`src/rtl/bus_pkg.sv`:
```
// Shared definitions for the bus transaction controller: FSM encoding,
// header field layout, controller ID and parameter defaults.
package bus_pkg;

  typedef enum logic [2:0] {
    ST_IDLE = 3'd0,
    ST_HDR  = 3'd1,
    ST_TURN = 3'd2,
    ST_DATA = 3'd3,
    ST_ACK  = 3'd4
  } state_t;

  localparam int HDR_OP_LSB  = 0;
  localparam int HDR_SRC_LSB = 2;
  localparam int HDR_DST_LSB = 4;

  localparam logic [1:0] CTRL_ID = 2'b11;

  localparam int TURN_CYCLES_DEF    = 3;
  localparam int TIMEOUT_CYCLES_DEF = 64;

  typedef struct packed {
    logic [1:0] src;
    logic [1:0] dst;
    logic [1:0] op;
    logic [7:0] len;
  } req_t;

endpackage

```
`src/rtl/bus_txn_ctrl_if.sv`:
```
// Request handshake, shared-bus and completion signals of bus_txn_ctrl.
// master = requester/bus side, slave = the controller.
interface bus_txn_ctrl_if;
  logic       req_valid;
  logic       req_ready;
  logic [1:0] req_src;
  logic [1:0] req_dst;
  logic [1:0] req_op;
  logic [7:0] req_len;
  logic [7:0] bus_data_out;
  logic       bus_valid_out;
  logic       bus_drive_en;
  logic [7:0] bus_data_in;
  logic       bus_valid_in;
  logic       ack;
  logic       rx_valid;
  logic [7:0] rx_data;
  logic       done;
  logic       err;

  modport slave (
    input  req_valid, req_src, req_dst, req_op, req_len, bus_data_in, bus_valid_in,
    output req_ready, bus_data_out, bus_valid_out, bus_drive_en, ack, rx_valid,
           rx_data, done, err
  );

  modport master (
    output req_valid, req_src, req_dst, req_op, req_len, bus_data_in, bus_valid_in,
    input  req_ready, bus_data_out, bus_valid_out, bus_drive_en, ack, rx_valid,
           rx_data, done, err
  );
endinterface

```
`src/rtl/bus_hdr_pack.sv`:
```
// Combinational header formatter: {2'b00, dst, src, op} while enabled, else 0.
module bus_hdr_pack
  import bus_pkg::*;
(
  input  logic       i_en,
  input  logic [1:0] i_src,
  input  logic [1:0] i_dst,
  input  logic [1:0] i_op,
  output logic [7:0] o_data
);

  always_comb begin
    o_data = 8'h00;
    if (i_en) begin
      o_data[HDR_DST_LSB +: 2] = i_dst;
      o_data[HDR_SRC_LSB +: 2] = i_src;
      o_data[HDR_OP_LSB  +: 2] = i_op;
    end
  end

endmodule

```
`src/rtl/bus_txn_ctrl.sv`:
```
// Shared-bus transaction controller: header beat, turnaround, data beats, ack.
// Optional feature: define BUS_TXN_TIMEOUT_EN to abort a stalled DATA phase.
module bus_txn_ctrl
  import bus_pkg::*;
#(
  parameter int TURN_CYCLES    = TURN_CYCLES_DEF,
  parameter int TIMEOUT_CYCLES = TIMEOUT_CYCLES_DEF
) (
  input  logic          clk,
  input  logic          rst,
  bus_txn_ctrl_if.slave bus
);

  localparam int TW = $clog2(TURN_CYCLES + 1);

  if (TURN_CYCLES < 1 || TIMEOUT_CYCLES < 1) begin : g_bad_param
    $error("bus_txn_ctrl: TURN_CYCLES and TIMEOUT_CYCLES must be >= 1");
  end

  state_t         r_state, w_next;
  req_t           r_req;
  logic [TW-1:0]  r_turn;
  logic [7:0]     r_cnt;
  logic           r_err;
  logic           r_rx_valid;
  logic [7:0]     r_rx_data;

  logic           w_accept;
  logic           w_beat;
  logic           w_turn_end;
  logic           w_timeout;
  logic [7:0]     w_cnt_nxt;
  logic [7:0]     w_hdr;

  assign w_accept   = (r_state == ST_IDLE) && bus.req_valid;
  // Beats seen during turnaround count too; they only flag the error.
  assign w_beat     = ((r_state == ST_TURN) || (r_state == ST_DATA)) && bus.bus_valid_in;
  assign w_turn_end = (r_state == ST_TURN) && (r_turn == TW'(TURN_CYCLES - 1));
  assign w_cnt_nxt  = (w_beat && (r_cnt != 8'hFF)) ? r_cnt + 8'd1 : r_cnt;

`ifdef BUS_TXN_TIMEOUT_EN
  localparam int IW = $clog2(TIMEOUT_CYCLES + 1);
  logic [IW-1:0] r_idle;

  assign w_timeout = (r_state == ST_DATA) && !bus.bus_valid_in &&
                     (r_idle == IW'(TIMEOUT_CYCLES - 1));

  always_ff @(posedge clk) begin
    if (rst)                                 r_idle <= '0;
    else if ((r_state != ST_DATA) || w_beat) r_idle <= '0;
    else                                     r_idle <= r_idle + IW'(1);
  end
`else
  assign w_timeout = 1'b0;
`endif

  always_ff @(posedge clk) begin
    if (rst) r_state <= ST_IDLE;
    else     r_state <= w_next;
  end

  always_comb begin
    w_next = r_state;
    case (r_state)
      ST_IDLE: if (bus.req_valid) w_next = ST_HDR;
      ST_HDR:  w_next = ST_TURN;
      ST_TURN: if (w_turn_end) w_next = (w_cnt_nxt >= r_req.len) ? ST_ACK : ST_DATA;
      ST_DATA: if ((w_beat && (w_cnt_nxt >= r_req.len)) || w_timeout) w_next = ST_ACK;
      ST_ACK:  w_next = ST_IDLE;
      default: w_next = ST_IDLE;
    endcase
  end

  always_ff @(posedge clk) begin
    if (rst) begin
      r_req      <= '0;
      r_turn     <= '0;
      r_cnt      <= 8'h00;
      r_err      <= 1'b0;
      r_rx_valid <= 1'b0;
      r_rx_data  <= 8'h00;
    end else begin
      if (w_accept) begin
        r_req  <= '{src: bus.req_src, dst: bus.req_dst, op: bus.req_op, len: bus.req_len};
        r_turn <= '0;
        r_cnt  <= 8'h00;
        r_err  <= 1'b0;
      end else begin
        if (r_state == ST_TURN) r_turn <= r_turn + TW'(1);
        r_cnt <= w_cnt_nxt;
        if (((r_state == ST_TURN) && w_beat) || w_timeout) r_err <= 1'b1;
      end
      r_rx_valid <= w_beat;
      r_rx_data  <= w_beat ? bus.bus_data_in : 8'h00;
    end
  end

  bus_hdr_pack u_hdr (
    .i_en   (r_state == ST_HDR),
    .i_src  (r_req.src),
    .i_dst  (r_req.dst),
    .i_op   (r_req.op),
    .o_data (w_hdr)
  );

  always_comb begin
    bus.req_ready     = (r_state == ST_IDLE) && !rst;
    bus.bus_drive_en  = (r_state == ST_HDR);
    bus.bus_valid_out = (r_state == ST_HDR);
    bus.bus_data_out  = w_hdr;
    bus.ack           = (r_state == ST_ACK);
    bus.done          = (r_state == ST_ACK);
    bus.err           = (r_state == ST_ACK) && r_err;
    bus.rx_valid      = r_rx_valid;
    bus.rx_data       = r_rx_data;
  end

endmodule

```
`src/flat_wrapper.sv`:
```
// flat-port wrapper written by rule: the top's interface ports become plain ports
module bus_txn_ctrl_flat import bus_pkg::*;
#(
  parameter int TURN_CYCLES    = TURN_CYCLES_DEF,
  parameter int TIMEOUT_CYCLES = TIMEOUT_CYCLES_DEF
)
  (clk, rst, bus_req_valid, bus_req_src, bus_req_dst, bus_req_op, bus_req_len, bus_bus_data_in, bus_bus_valid_in, bus_req_ready, bus_bus_data_out, bus_bus_valid_out, bus_bus_drive_en, bus_ack, bus_rx_valid, bus_rx_data, bus_done, bus_err);
  bus_txn_ctrl_if bus_i ();
  input  logic clk;
  input  logic rst;
  input wire logic [$bits(bus_i.req_valid)-1:0] bus_req_valid;
  input wire logic [$bits(bus_i.req_src)-1:0] bus_req_src;
  input wire logic [$bits(bus_i.req_dst)-1:0] bus_req_dst;
  input wire logic [$bits(bus_i.req_op)-1:0] bus_req_op;
  input wire logic [$bits(bus_i.req_len)-1:0] bus_req_len;
  input wire logic [$bits(bus_i.bus_data_in)-1:0] bus_bus_data_in;
  input wire logic [$bits(bus_i.bus_valid_in)-1:0] bus_bus_valid_in;
  output wire logic [$bits(bus_i.req_ready)-1:0] bus_req_ready;
  output wire logic [$bits(bus_i.bus_data_out)-1:0] bus_bus_data_out;
  output wire logic [$bits(bus_i.bus_valid_out)-1:0] bus_bus_valid_out;
  output wire logic [$bits(bus_i.bus_drive_en)-1:0] bus_bus_drive_en;
  output wire logic [$bits(bus_i.ack)-1:0] bus_ack;
  output wire logic [$bits(bus_i.rx_valid)-1:0] bus_rx_valid;
  output wire logic [$bits(bus_i.rx_data)-1:0] bus_rx_data;
  output wire logic [$bits(bus_i.done)-1:0] bus_done;
  output wire logic [$bits(bus_i.err)-1:0] bus_err;
  assign bus_i.req_valid = bus_req_valid;
  assign bus_i.req_src = bus_req_src;
  assign bus_i.req_dst = bus_req_dst;
  assign bus_i.req_op = bus_req_op;
  assign bus_i.req_len = bus_req_len;
  assign bus_i.bus_data_in = bus_bus_data_in;
  assign bus_i.bus_valid_in = bus_bus_valid_in;
  assign bus_req_ready = bus_i.req_ready;
  assign bus_bus_data_out = bus_i.bus_data_out;
  assign bus_bus_valid_out = bus_i.bus_valid_out;
  assign bus_bus_drive_en = bus_i.bus_drive_en;
  assign bus_ack = bus_i.ack;
  assign bus_rx_valid = bus_i.rx_valid;
  assign bus_rx_data = bus_i.rx_data;
  assign bus_done = bus_i.done;
  assign bus_err = bus_i.err;
  bus_txn_ctrl #(.TURN_CYCLES(TURN_CYCLES), .TIMEOUT_CYCLES(TIMEOUT_CYCLES)) u_core (.clk(clk), .rst(rst), .bus(bus_i));
endmodule
```
`config.mk`:
```
export PLATFORM = asap7
export DESIGN_NAME = bus_txn_ctrl_flat
export DESIGN_NICKNAME = d
export VERILOG_FILES = /design/src/rtl/bus_pkg.sv /design/src/rtl/bus_txn_ctrl_if.sv /design/src/rtl/bus_hdr_pack.sv /design/src/rtl/bus_txn_ctrl.sv /design/src/flat_wrapper.sv
export SDC_FILE = /design/constraint.sdc
export NUM_CORES = 1
export LEC_CHECK = 0
export BUFFER_PORTS_ARGS = -buffer_cell BUFx2_ASAP7_75t_R
export CORE_MARGIN = 1.5
export CORE_UTILIZATION = 59
export CORNER = TC
export DETAILED_ROUTE_END_ITERATION = 10
export MAX_ROUTING_LAYER = M5
export PLACE_DENSITY = 0.87
export SLEW_MARGIN = 20
export SYNTH_ARGS = -nofsm -noshare
export SYNTH_HDL_FRONTEND = slang
export SYNTH_HIERARCHICAL = 1
export SYNTH_MINIMUM_KEEP_SIZE = 0
export SYNTH_SLANG_ARGS = --single-unit
```
`constraint.sdc`:
```
# times in ps, capacitances in fF
create_clock -name clk -period 795 [get_ports clk]
set_input_delay 238.5 -clock clk [delete_from_list [all_inputs] [get_ports clk]]
set_output_delay 238.5 -clock clk [all_outputs]
set_load 1 [all_outputs]
```
* Word level (Yosys, flattened, before mapping)
Index checks and enable logic that the tools add are counted.
W data, S select, Z words.
** Storage, ports and cells
- Logic and storage cells :: 44
- Output and inout port bits :: 23
- Bits of input ports :: 26
- Register bits after elaboration :: 37
** Operators by class
- $lt $le $gt $ge :: 1
- Mux-type cells :: 7
- Equal/unequal tests :: 9
- Reductions and logical operators :: 14
- Bitwise logic cells :: 1
- Add/sub/neg operators :: 2
** Operators by type and width (count)
- $mux W3 :: 4
- $pmux W3 S4 :: 1
- $add A8 B1 Y8 const B :: 1
- $ge A8 B8 Y1 :: 1
- $logic_and A1 B1 Y1 :: 8
- $mux W8 :: 1
- $ne A8 B8 Y1 const B :: 1
- $eq A3 B2 Y1 const B :: 2
- $mux W6 :: 1
- $ne A2 B2 Y1 const B :: 2
- $reduce_or A2 Y1 :: 2
- $eq A3 B1 Y1 const B :: 1
- $eq A3 B3 Y1 const B :: 1
- $logic_not A3 Y1 :: 1
- $reduce_and A3 Y1 :: 1
- $add A2 B1 Y2 const B :: 1
- $eq A2 B2 Y1 const B :: 1
- $ne A2 B1 Y1 const B :: 1
- $logic_not A1 Y1 :: 1
- $logic_or A1 B1 Y1 :: 1
- $not A1 Y1 :: 1

* Longest topological paths before layout
Gate-level depths: netlist of run 1.
- Depth in word-level cells :: 9
- Mapped depth :: 9
- Depth with buffers taken out :: 7

* By module
The synthesis of run 1 kept the hierarchy.
** Modules (own cells, without submodules)
- bus_txn_ctrl :: sequential area each 10.789 µm², cells an instance 219, instances 1, area each 27.862 µm²
- bus_hdr_pack :: sequential area each 0.000 µm², cells an instance 9, instances 1, area each 0.714 µm²

* Worst setup path after synthesis of run 1
No wires, ideal clock.
- Path type :: input to output
- Start :: input port rst
- End :: output port bus_req_ready
- Slack :: 243.4 ps
- Arrival :: 313.1 ps
- Stages on the path :: 3
- Data required time :: 556.5 ps
- Path buffers :: 1
- Cells stage by stage :: INVx1 BUFx2 AND2x2
** On the way
- Cells in the longest elaborated chain, start to end :: 2
** RTL lines
- start: declaration :: RTL line flat_wrapper.sv:10 : input logic rst;
- $logic_not A1 Y1 :: RTL line bus_txn_ctrl.sv:107 : bus.req_ready = (r_state == ST_IDLE) && !rst;
- $logic_and A1 B1 Y1 :: RTL line bus_txn_ctrl.sv:107
- end: declaration :: RTL line flat_wrapper.sv:18 : output wire logic [$bits(bus_i.req_ready)-1:0] bus_req_ready;
No other way between the ends.

* Worst setup path in the final report of run 1
Same ends and word-level chain as after synthesis.

==> impl_metrics.toml, run 1 <==
[clock_tree]
cts_root_buffer = "BUFx2"
tritoncts = "done"
cts_buffer_depth = 2
cts_max_level = 2
cts.sinks = 37
insertion_delay_ps = 54
cts_hold_buf = 0
cts-resized-gates = 0
path_clk_slew_ps = 38
cts_buffers = 5
cts_setup_buffers = 0

[synth]
async_reset_ff_frac = 0
synth_cell_type_count = 31
yosysMostFrequentCell = "DFFHQNx1"
ys.flop_type = "DFFHQNx1"
yosysTopAreaCellShare = 0.378
synth_warnings = 34
ys_seq_elements = 37
syn_area_sq_um = 28.6
syn_inst = 228
synth_common_cells = "DFFHQNx1 (37), INVx1 (32), AND2x2 (30)"
synth.yosys.seq_area_share = 0.378
yosys-top-cells-area = "DFFHQNx1 (38%), AND2x2 (9.2%), OA211x2 (6.9%), INVx1 (4.9%), NAND2x1 (4.0%)"
synth.avg_cell_area_sq_um = 0.125
yosysTopAreaCell = "DFFHQNx1"

[min_path]
min_from = "u_core/r_err"
holdCritPathClass = "reg2reg"
min_to = "u_core/r_err"
hold_depth = 2

[timing]
skew_ps = 5.03
fin_crit_ps = 596
hold_viol_final = 0
setup_violations = 0
slew_headroom = 0.499
finalCritPeriodShare = 0.750
rsz0062_at_grt = "false"
finalMaxSlewViolations = 0
final.setup.tns_ps = 0
hold-worst-slack_ps = 65.3
worstMarginPinSlew_ps = 160
fmax_mhz = 1680

[route]
m2_length_um = 208
viasPerCell = 6.19
drtAntennaViolNets = 0
drcViolationCount = 0
wl_m3_um = 242
drtPass1Iterations = 4
wire_per_inst_um = 1.61
wl_um = 513
drt_iter0_markers = 43
vias = 1970
wl_m4_um = 38

[flow_run]
max_cap_violations = 0

[floorplan]
die_h_um = 9.96
die_x_um = 9.96
dieArea_sq_um = 99.2
start_util = 0.613
rows = 25
coreArea_sq_um = 46.7
top_level_ports = 49

[cells_and_area]
final_cells = 318
nFillCells = 272
fin_area_sq_um = 33.3
antenna-diode-count = 0
layout-drive-gt1-share = 0.496
nNetsFinal = 293
syn_to_final_growth_pct = 16.4

[critical_path]
end_kind = "output pin"
start_kind = "input port"
r2r_cells = 7
required_ps = 557
path_max_fanout = 18
crit_type = "in2out"
rrSetupSlack_ps = 423
timing.rr.end = "u_core/r_state[1]"
arrival_ps = 358
rr_startpoint = "u_core/r_cnt[2]"

[place]
dp_hpwl_um = 397
io_buffers = 46
dp_cells = 310
place_congestion = 0.531
placed_cell_area_sq_um = 32.3

[power_and_ir_drop]
switching_share = 0.303
leakage_nw = 30.4
combPwrFrac = 0.290
irDropWorstVdd_mv = 1.12
clkPwrFrac = 0.260
intPower_w = 0.000109
p_sw_w = 0.0000473
p_seq_frac = 0.450
powerDensity_nw_per_um2 = 4690

[global_routing]
grt_use_total = 0.0861
grt_pass1_vias = 1906
grt_pass1_wl_um = 849
grt_overflow_total = 0
grt_max_degree = 22

[run_status]
status = "completed"
## how the worst max path moves through the flow
| stage | start | endpoint | slack, ps | cells after the start |
|---|---|---|---|---|
| 2_1_floorplan | rst | bus_req_ready | 243 | 3 |
| 3_3_place_gp | rst | bus_req_ready | 199 | 4 |
| 3_5_place_dp | rst | bus_req_ready | 200 | 4 |
| 4_1_cts | rst | bus_req_ready | 200 | 4 |
| 5_1_grt | rst | bus_req_ready | 192 | 4 |
| 6_report | rst | bus_req_ready | 199 | 4 |
## metal layers
layer	up-vias	part of all wire	global-route usage
M1	827	-	-
M6	0	0	-
M4	30	0.074	0.0267
M7	-	0	-
M2	1008	0.41	0.145
M3	105	0.47	0.127
M5	0	0.043	0.0234
## metrics by stage
step            util  power [W]  setup slack [ps]
2_1_floorplan      -   0.000111               243
3_3_place_gp   0.692   0.000117               199
3_5_place_dp   0.692   0.000118               200
4_1_cts        0.713   0.000157               200
5_1_grt        0.713   0.000161               192
6_report       0.713   0.000156               199
## sequential cells by signal (all words and copies together), names as in the netlist
register and cells:
u_core/r_req 14, u_core/bus.rx_data 8, u_core/r_err 1, u_core/r_turn 2, u_core/r_cnt 8, u_core/bus.rx_valid 1
u_core/r_state 3
## cell families (layout without fill, tap and decap cells)
family / count (synthesis) / after routing / share of synthesized area
AND/OR/NAND/NOR: 88 / 88 / 0.294
buffers and inverters: 47 / 86 / 0.0888
AO/OA/AOI/OAI: 45 / 45 / 0.183
flip-flops: 37 / 37 / 0.378
XOR/XNOR: 9 / 9 / 0.0510
adder cells (fa/ha/maj): 1 / 1 / 0.00459
other: 1 / 2 / 0.00153
## power groups by stage
stage	registers [W]	clock network, W	logic [W]
global route	0.0000707	0.0000424	0.0000474
CTS	0.0000702	0.0000410	0.0000454
finish	0.0000702	0.0000406	0.0000452
floorplan	0.0000711	0	0.0000397
detailed placement	0.0000728	0	0.0000451
global placement	0.0000727	0	0.0000445
## layout make-up
type	count	area (sq um)	share of cell area
well taps	50	1.46	0.0438
tie cells	2	0.0875	0.00263
flip-flops and latches	37	10.8	0.324
clock buffers	6	0.802	0.0241
multi-input cells	143	15.2	0.457
repair buffers	46	3.35	0.101
clock inverters	2	0.175	0.00526
inverters	32	1.40	0.0421
## critical path, stage by stage
cell and delay, ps:
BUFx2 19, INVx1 48, AND2x2 32, BUFx2 19
## cell usage in the layout, fill, tap and decap left out
cell type and count:
OR3x1 8, AOI221x1 2, AND5x1 1, OAI21x1 5, AND2x2 30, OR5x1 3
NAND2x1 13, OA33x2 1, OA211x2 17, XNOR2x1 1, NAND3x1 1, OA21x2 6
BUFx24 1, AND5x2 1, NOR2x1 5, OR2x2 12, DFFHQNx1 37, BUFx2 51
XNOR2x2 4, AO21x1 11, AO32x1 1, AO222x2 1, TIELOx1 2, INVx1 32
XOR2x2 4, MAJx2 1, INVx3 1, AND3x1 6, NOR3x1 3, INVx5 1
OR4x1 4, AO211x2 1, OR2x4 1
Note: power is estimated with default switching activity, not from simulation.
==> run 2, diff against run 1 <==
--- a/config.mk
+++ b/config.mk
@@ -7,11 +7,11 @@
 export LEC_CHECK = 0
 export BUFFER_PORTS_ARGS = -buffer_cell BUFx2_ASAP7_75t_R
 export CORE_MARGIN = 1.5
-export CORE_UTILIZATION = 59
+export CORE_UTILIZATION = 55
 export CORNER = TC
 export DETAILED_ROUTE_END_ITERATION = 10
 export MAX_ROUTING_LAYER = M5
-export PLACE_DENSITY = 0.87
+export PLACE_DENSITY = 0.82
 export SLEW_MARGIN = 20
 export SYNTH_ARGS = -nofsm -noshare
 export SYNTH_HDL_FRONTEND = slang
==> constraint.sdc (replaced) <==
# times in ps, capacitances in fF
create_clock -name clk -period 580 [get_ports clk]
set_input_delay 174 -clock clk [delete_from_list [all_inputs] [get_ports clk]]
set_output_delay 174 -clock clk [all_outputs]
set_load 1 [all_outputs]
==> run 2 against run 1 <==
Effect of this change: core utilization down 5.0 points; sequential share of layout area is 0.14 points lower; combinational power increased by 36%; cell area rose by 0.44%; global-route usage fell by 0.69 points; critical endpoint is now bus_bus_data_out[4]; non-clock buffer count increased by 1; critical path depth is 1 lower; first-iteration DRC count down 9.3%; clock skew fell by 0.16 ps; sequential cell count is the same.
==> impl_metrics.toml, run 2 (same netlist as run 1, synthesis figures left out) <==
[run_status]
status = "completed"

[critical_path]
required_ps = 406
slowest_delay_ps = 93
crit_type = "reg2out"
path_delay_family = "flip-flops"
r2r_cells = 7
arrival_ps = 255
cp_slowest_cell = "DFFHQNx1"
worst-path-buf-inv = 1
path_max_fanout = 10
rrSetupSlack_ps = 208
end_kind = "output pin"
start_kind = "flop"
path_depth = 3
crit_chain = "AND3x1, AND2x2, BUFx2"

[route]
drtPass1Iterations = 2
wire_per_inst_um = 1.57
drtAntennaViolNets = 0
vias = 1985
drt_iter0_markers = 39
wl_m4_um = 32
wl_m3_um = 219
m2_length_um = 215
drcViolationCount = 0
viasPerCell = 6.18
wl_um = 505

[cells_and_area]
layout-drive-gt1-share = 0.498
final_common_cell = "BUFx2"
largest_reg_flops = 14
syn_to_final_growth_pct = 16.9
regMostFlops = "u_core/r_req"
fin_area_sq_um = 33.4
final_cell_mix = "BUFx2 (51), DFFHQNx1 (37), INVx1 (32)"
nNetsFinal = 294
antenna-diode-count = 0

[clock_tree]
path_clk_slew_ps = 39
cts_setup_buffers = 0
cts_buffer_depth = 2
cts_hold_buf = 0
tritoncts = "done"
insertion_delay_ps = 55
cts_max_level = 2
cts-resized-gates = 0
cts_buffers = 5
cts.sinks = 37
cts_root_buffer = "BUFx2"

[floorplan]
top_level_ports = 49
die_x_um = 10.2
coreArea_sq_um = 50.4
rows = 26
dieArea_sq_um = 104
start_util = 0.567
die_h_um = 10.2

[place]
io_buffers = 46
placed_cell_area_sq_um = 32.4
place_congestion = 0.539
dp_hpwl_um = 387

[timing]
fin_crit_ps = 429
finalCritPeriodShare = 0.739
finalMaxSlewViolations = 0
setup_violations = 0
skew_ps = 4.87
final.setup.tns_ps = 0
rsz0062_at_grt = "false"
hold_viol_final = 0
slew_headroom = 0.477
worstMarginPinSlew_ps = 167
fmax_mhz = 2330

[global_routing]
grtUsagem3 = 0.111
grt_max_degree = 22
grt_use_total = 0.0792
busiest_layer = "M2"
grt_overflow_total = 0
grt.m4_usage = 0.0147
grt_pass1_wl_um = 802
grt_pass1_vias = 1874
grt_use_m2 = 0.140

[power_and_ir_drop]
leakage_nw = 30.5
powerDensity_nw_per_um2 = 6400
irDropWorstVdd_mv = 1.25

[flow_run]
max_cap_violations = 0

[min_path]
holdCritPathClass = "reg2reg"
hold_depth = 2
==> run 2: metal layers <==
layer  vias to the layer above  share of wire
M7                           -              0
M6                           0              0
M5                           0          0.075
M4                          31          0.063
M3                         102           0.43
M2                        1024           0.43
M1                         828              -
==> run 2: layout make-up <==
class,instances,area (sq um)
fill,287,17.0
multi-input combinational,143,15.2
sequential,37,10.8
timing repair buffer,47,3.44
tap,52,1.52
inverter,32,1.40
clock buffer,6,0.802
clock inverter,2,0.175
tie,2,0.0875
==> run 2: where the power goes <==
part / switching (W) / leakage (nW) / internal [W]
Combinational: 0.0000283 / 21.0 / 0.0000333
Clock: 0.0000281 / 1.26 / 0.0000277
Sequential: 0.00000818 / 8.23 / 0.0000881
==> run 2: worst paths after layout <==
check                    startpoint                  end
setup / recovery  u_core/r_state[1]  bus_bus_data_out[4]
hold / removal         u_core/r_err         u_core/r_err
setup reg to reg    u_core/r_cnt[0]    u_core/r_state[1]
hold reg to reg        u_core/r_err         u_core/r_err
==> run 2: stage by stage <==
step	setup slack [ps]	power [W]	util	hold slack (ps)	instances
after floorplan	157	0.000152	-	65.1	229
after global placement	131	0.000161	0.643	66.9	313
after detailed placement	127	0.000161	0.643	67.9	313
after CTS	149	0.000214	0.663	66.1	321
after global routing	136	0.000220	0.663	68.8	321
final	151	0.000214	0.663	65.5	321
==> run 2: tightest hold or removal path: stages (launching register included) <==
cell	delay (ps)
DFFHQNx1	58
OAI21x1	9
AND2x2	18
==> run 3, diff against run 2 <==
--- a/config.mk
+++ b/config.mk
@@ -7,11 +7,11 @@
 export LEC_CHECK = 0
 export BUFFER_PORTS_ARGS = -buffer_cell BUFx2_ASAP7_75t_R
 export CORE_MARGIN = 1.5
-export CORE_UTILIZATION = 55
+export CORE_UTILIZATION = 49
 export CORNER = TC
 export DETAILED_ROUTE_END_ITERATION = 10
 export MAX_ROUTING_LAYER = M5
-export PLACE_DENSITY = 0.82
+export PLACE_DENSITY = 0.78
 export SLEW_MARGIN = 20
 export SYNTH_ARGS = -nofsm -noshare
 export SYNTH_HDL_FRONTEND = slang
==> constraint.sdc (replaced) <==
# times in ps, capacitances in fF
create_clock -name clk -period 350 [get_ports clk]
set_input_delay 105 -clock clk [delete_from_list [all_inputs] [get_ports clk]]
set_output_delay 105 -clock clk [all_outputs]
set_load 1 [all_outputs]
==> run 3 against run 2 <==
Effect of this change: die area grew 8.6%; setup slack lost 140 ps; register-to-register slack lost 200 ps; sequential share of layout area shrank 1.4 points; final cell count grew 5.9%; count of clock-buffer cells in the layout grew 1; clock power grew 67%; clock skew shrank 0.27 ps; sequential cell count is the same; via count grew 2.9%; critical path type is now reg2reg; largest cell class unchanged; highest routed layer unchanged.
==> impl_metrics.toml, run 3 (same netlist as run 1, synthesis figures left out) <==
[critical_path]
rr_startpoint = "u_core/r_cnt[0]"
start_kind = "flop"
crit_type = "reg2reg"
required_ps = 393
path_delay_family = "simple AND/OR/NAND/NOR gates"
slowest_delay_ps = 60
arrival_ps = 383
cp_slowest_cell = "DFFHQNx1"
cp-startpoint = "u_core/r_cnt[0]"
path_max_fanout = 6
crit_chain = "OR5x1, OR4x1, OR2x2, XNOR2x1, AO222x2, AOI221x1, OA21x2"
end_kind = "flop"
worst-path-buf-inv = 0

[global_routing]
grt_overflow_total = 0
grt_use_total = 0.0768
grt_max_degree = 22
grt_pass1_wl_um = 854
grt_pass1_vias = 1951

[floorplan]
die_h_um = 10.6
rows = 27
coreArea_sq_um = 55.5
start_util = 0.515
dieArea_sq_um = 113
top_level_ports = 49
die_x_um = 10.6

[route]
drcViolationCount = 0
viasPerCell = 6.01
drtAntennaViolNets = 0
wl_m4_um = 59
vias = 2043
drt_iter0_markers = 46
wl_m3_um = 232
drtPass1Iterations = 4
m2_length_um = 229
wire_per_inst_um = 1.57
wl_um = 535

[cells_and_area]
layout-drive-gt1-share = 0.535
largest_reg_flops = 14
antenna-diode-count = 0
regMostFlops = "u_core/r_req"
syn_to_final_growth_pct = 22.5
final_common_cell = "BUFx2"
final_cell_mix = "BUFx2 (51), DFFHQNx1 (36), INVx1 (32)"
nNetsFinal = 311
final_cells = 340

[timing]
fin_crit_ps = 341
fmax_mhz = 2930
slew_headroom = 0.805
hold-worst-slack_ps = 64.6
finalMaxSlewViolations = 0
setup_violations = 0
skew_ps = 4.60
hold_viol_final = 0
finalCritPeriodShare = 0.974
worstMarginPinSlew_ps = 62.3
fin_ws_ps = 9.08
rsz0062_at_grt = "false"

[place]
dp_hpwl_um = 426
place_congestion = 0.577
dp_slack_ps = -28.7
io_buffers = 46
dp_cells = 330

[flow_run]
max_cap_violations = 0

[clock_tree]
cts_hold_buf = 0
path_clk_slew_ps = 36
cts.sinks = 37
insertion_delay_ps = 54
cts_root_buffer = "BUFx2"
cts_buffer_depth = 2
tritoncts = "done"
cts_buffers = 5
cts_max_level = 2

[power_and_ir_drop]
leakage_nw = 33.8
irDropWorstVdd_mv = 2.42
powerDensity_nw_per_um2 = 10300

[min_path]
holdCritPathClass = "in2reg"
min_from = "bus_bus_data_in[2]"

[run_status]
status = "completed"
-- run 3: cell types whose count changed in the layout (fill, tap and decap cells not counted) --
cell,delta
AND3x1,-1
DFFHQNx1,-1
INVx5,-1
BUFx3,+17
BUFx4f,+1
DFFHQNx2,+1
AND3x2,+1
-- run 3: report_power, final --
part	leakage, nW	total, W	switching [W]	internal [W]
Combinational	24.3	0.000109	0.0000496	0.0000591
Clock	1.27	0.0000933	0.0000442	0.0000492
Sequential	8.28	0.000159	0.0000124	0.000146
Total	33.8	0.000361	0.000106	0.000255
-- run 3: final cells by class --
class | instances | area, sq um
clock buffer | 7 | 0.919
fill | 296 | 20.5
tie | 2 | 0.0875
multi-input combinational | 143 | 15.2
inverter | 32 | 1.40
tap | 54 | 1.57
sequential | 37 | 10.8
timing repair buffer | 64 | 4.93
clock inverter | 1 | 0.0729
-- run 3: what timing repair did --
item,in CTS,in global routing
setup endpoints to repair,6,5
setup buffers,1,1
pin swaps,0,4
gates resized for setup,2,0
gates cloned,0,0
-- run 3: worst paths after layout --
kind                                end  slack [ps]  depth (start not counted)
setup / recovery      u_core/r_state[0]           9                          7
setup reg to reg      u_core/r_state[0]           9                          7
hold reg to reg            u_core/r_err          66                          2
hold / removal    u_core/bus.rx_data[2]          65                          2
-- run 3: through the flow --
| step | total power [W] | utilization | area (sq um) | TNS, ps |
|---|---|---|---|---|
| 3_3_place_gp | 0.000271 | 0.609 | 33.8 | -69.9 |
| 4_1_cts | 0.000361 | 0.629 | 34.9 | 0 |
| 2_1_floorplan | 0.000252 | - | 28.6 | 0 |
| 3_5_place_dp | 0.000271 | 0.609 | 33.8 | -85.6 |
| 6_report | 0.000361 | 0.631 | 35.0 | 0 |
| 5_1_grt | 0.000373 | 0.631 | 35.0 | 0 |
-- run 3: per-layer routing --
layer  global-route usage  part of all wire  vias up
M2                  0.137              0.43     1046
M4                 0.0297              0.11       15
M1                      -                 -      862
M7                      -                 0        -
M5                 0.0130             0.026        0
M6                      -                 0        0
M3                  0.109              0.43      120
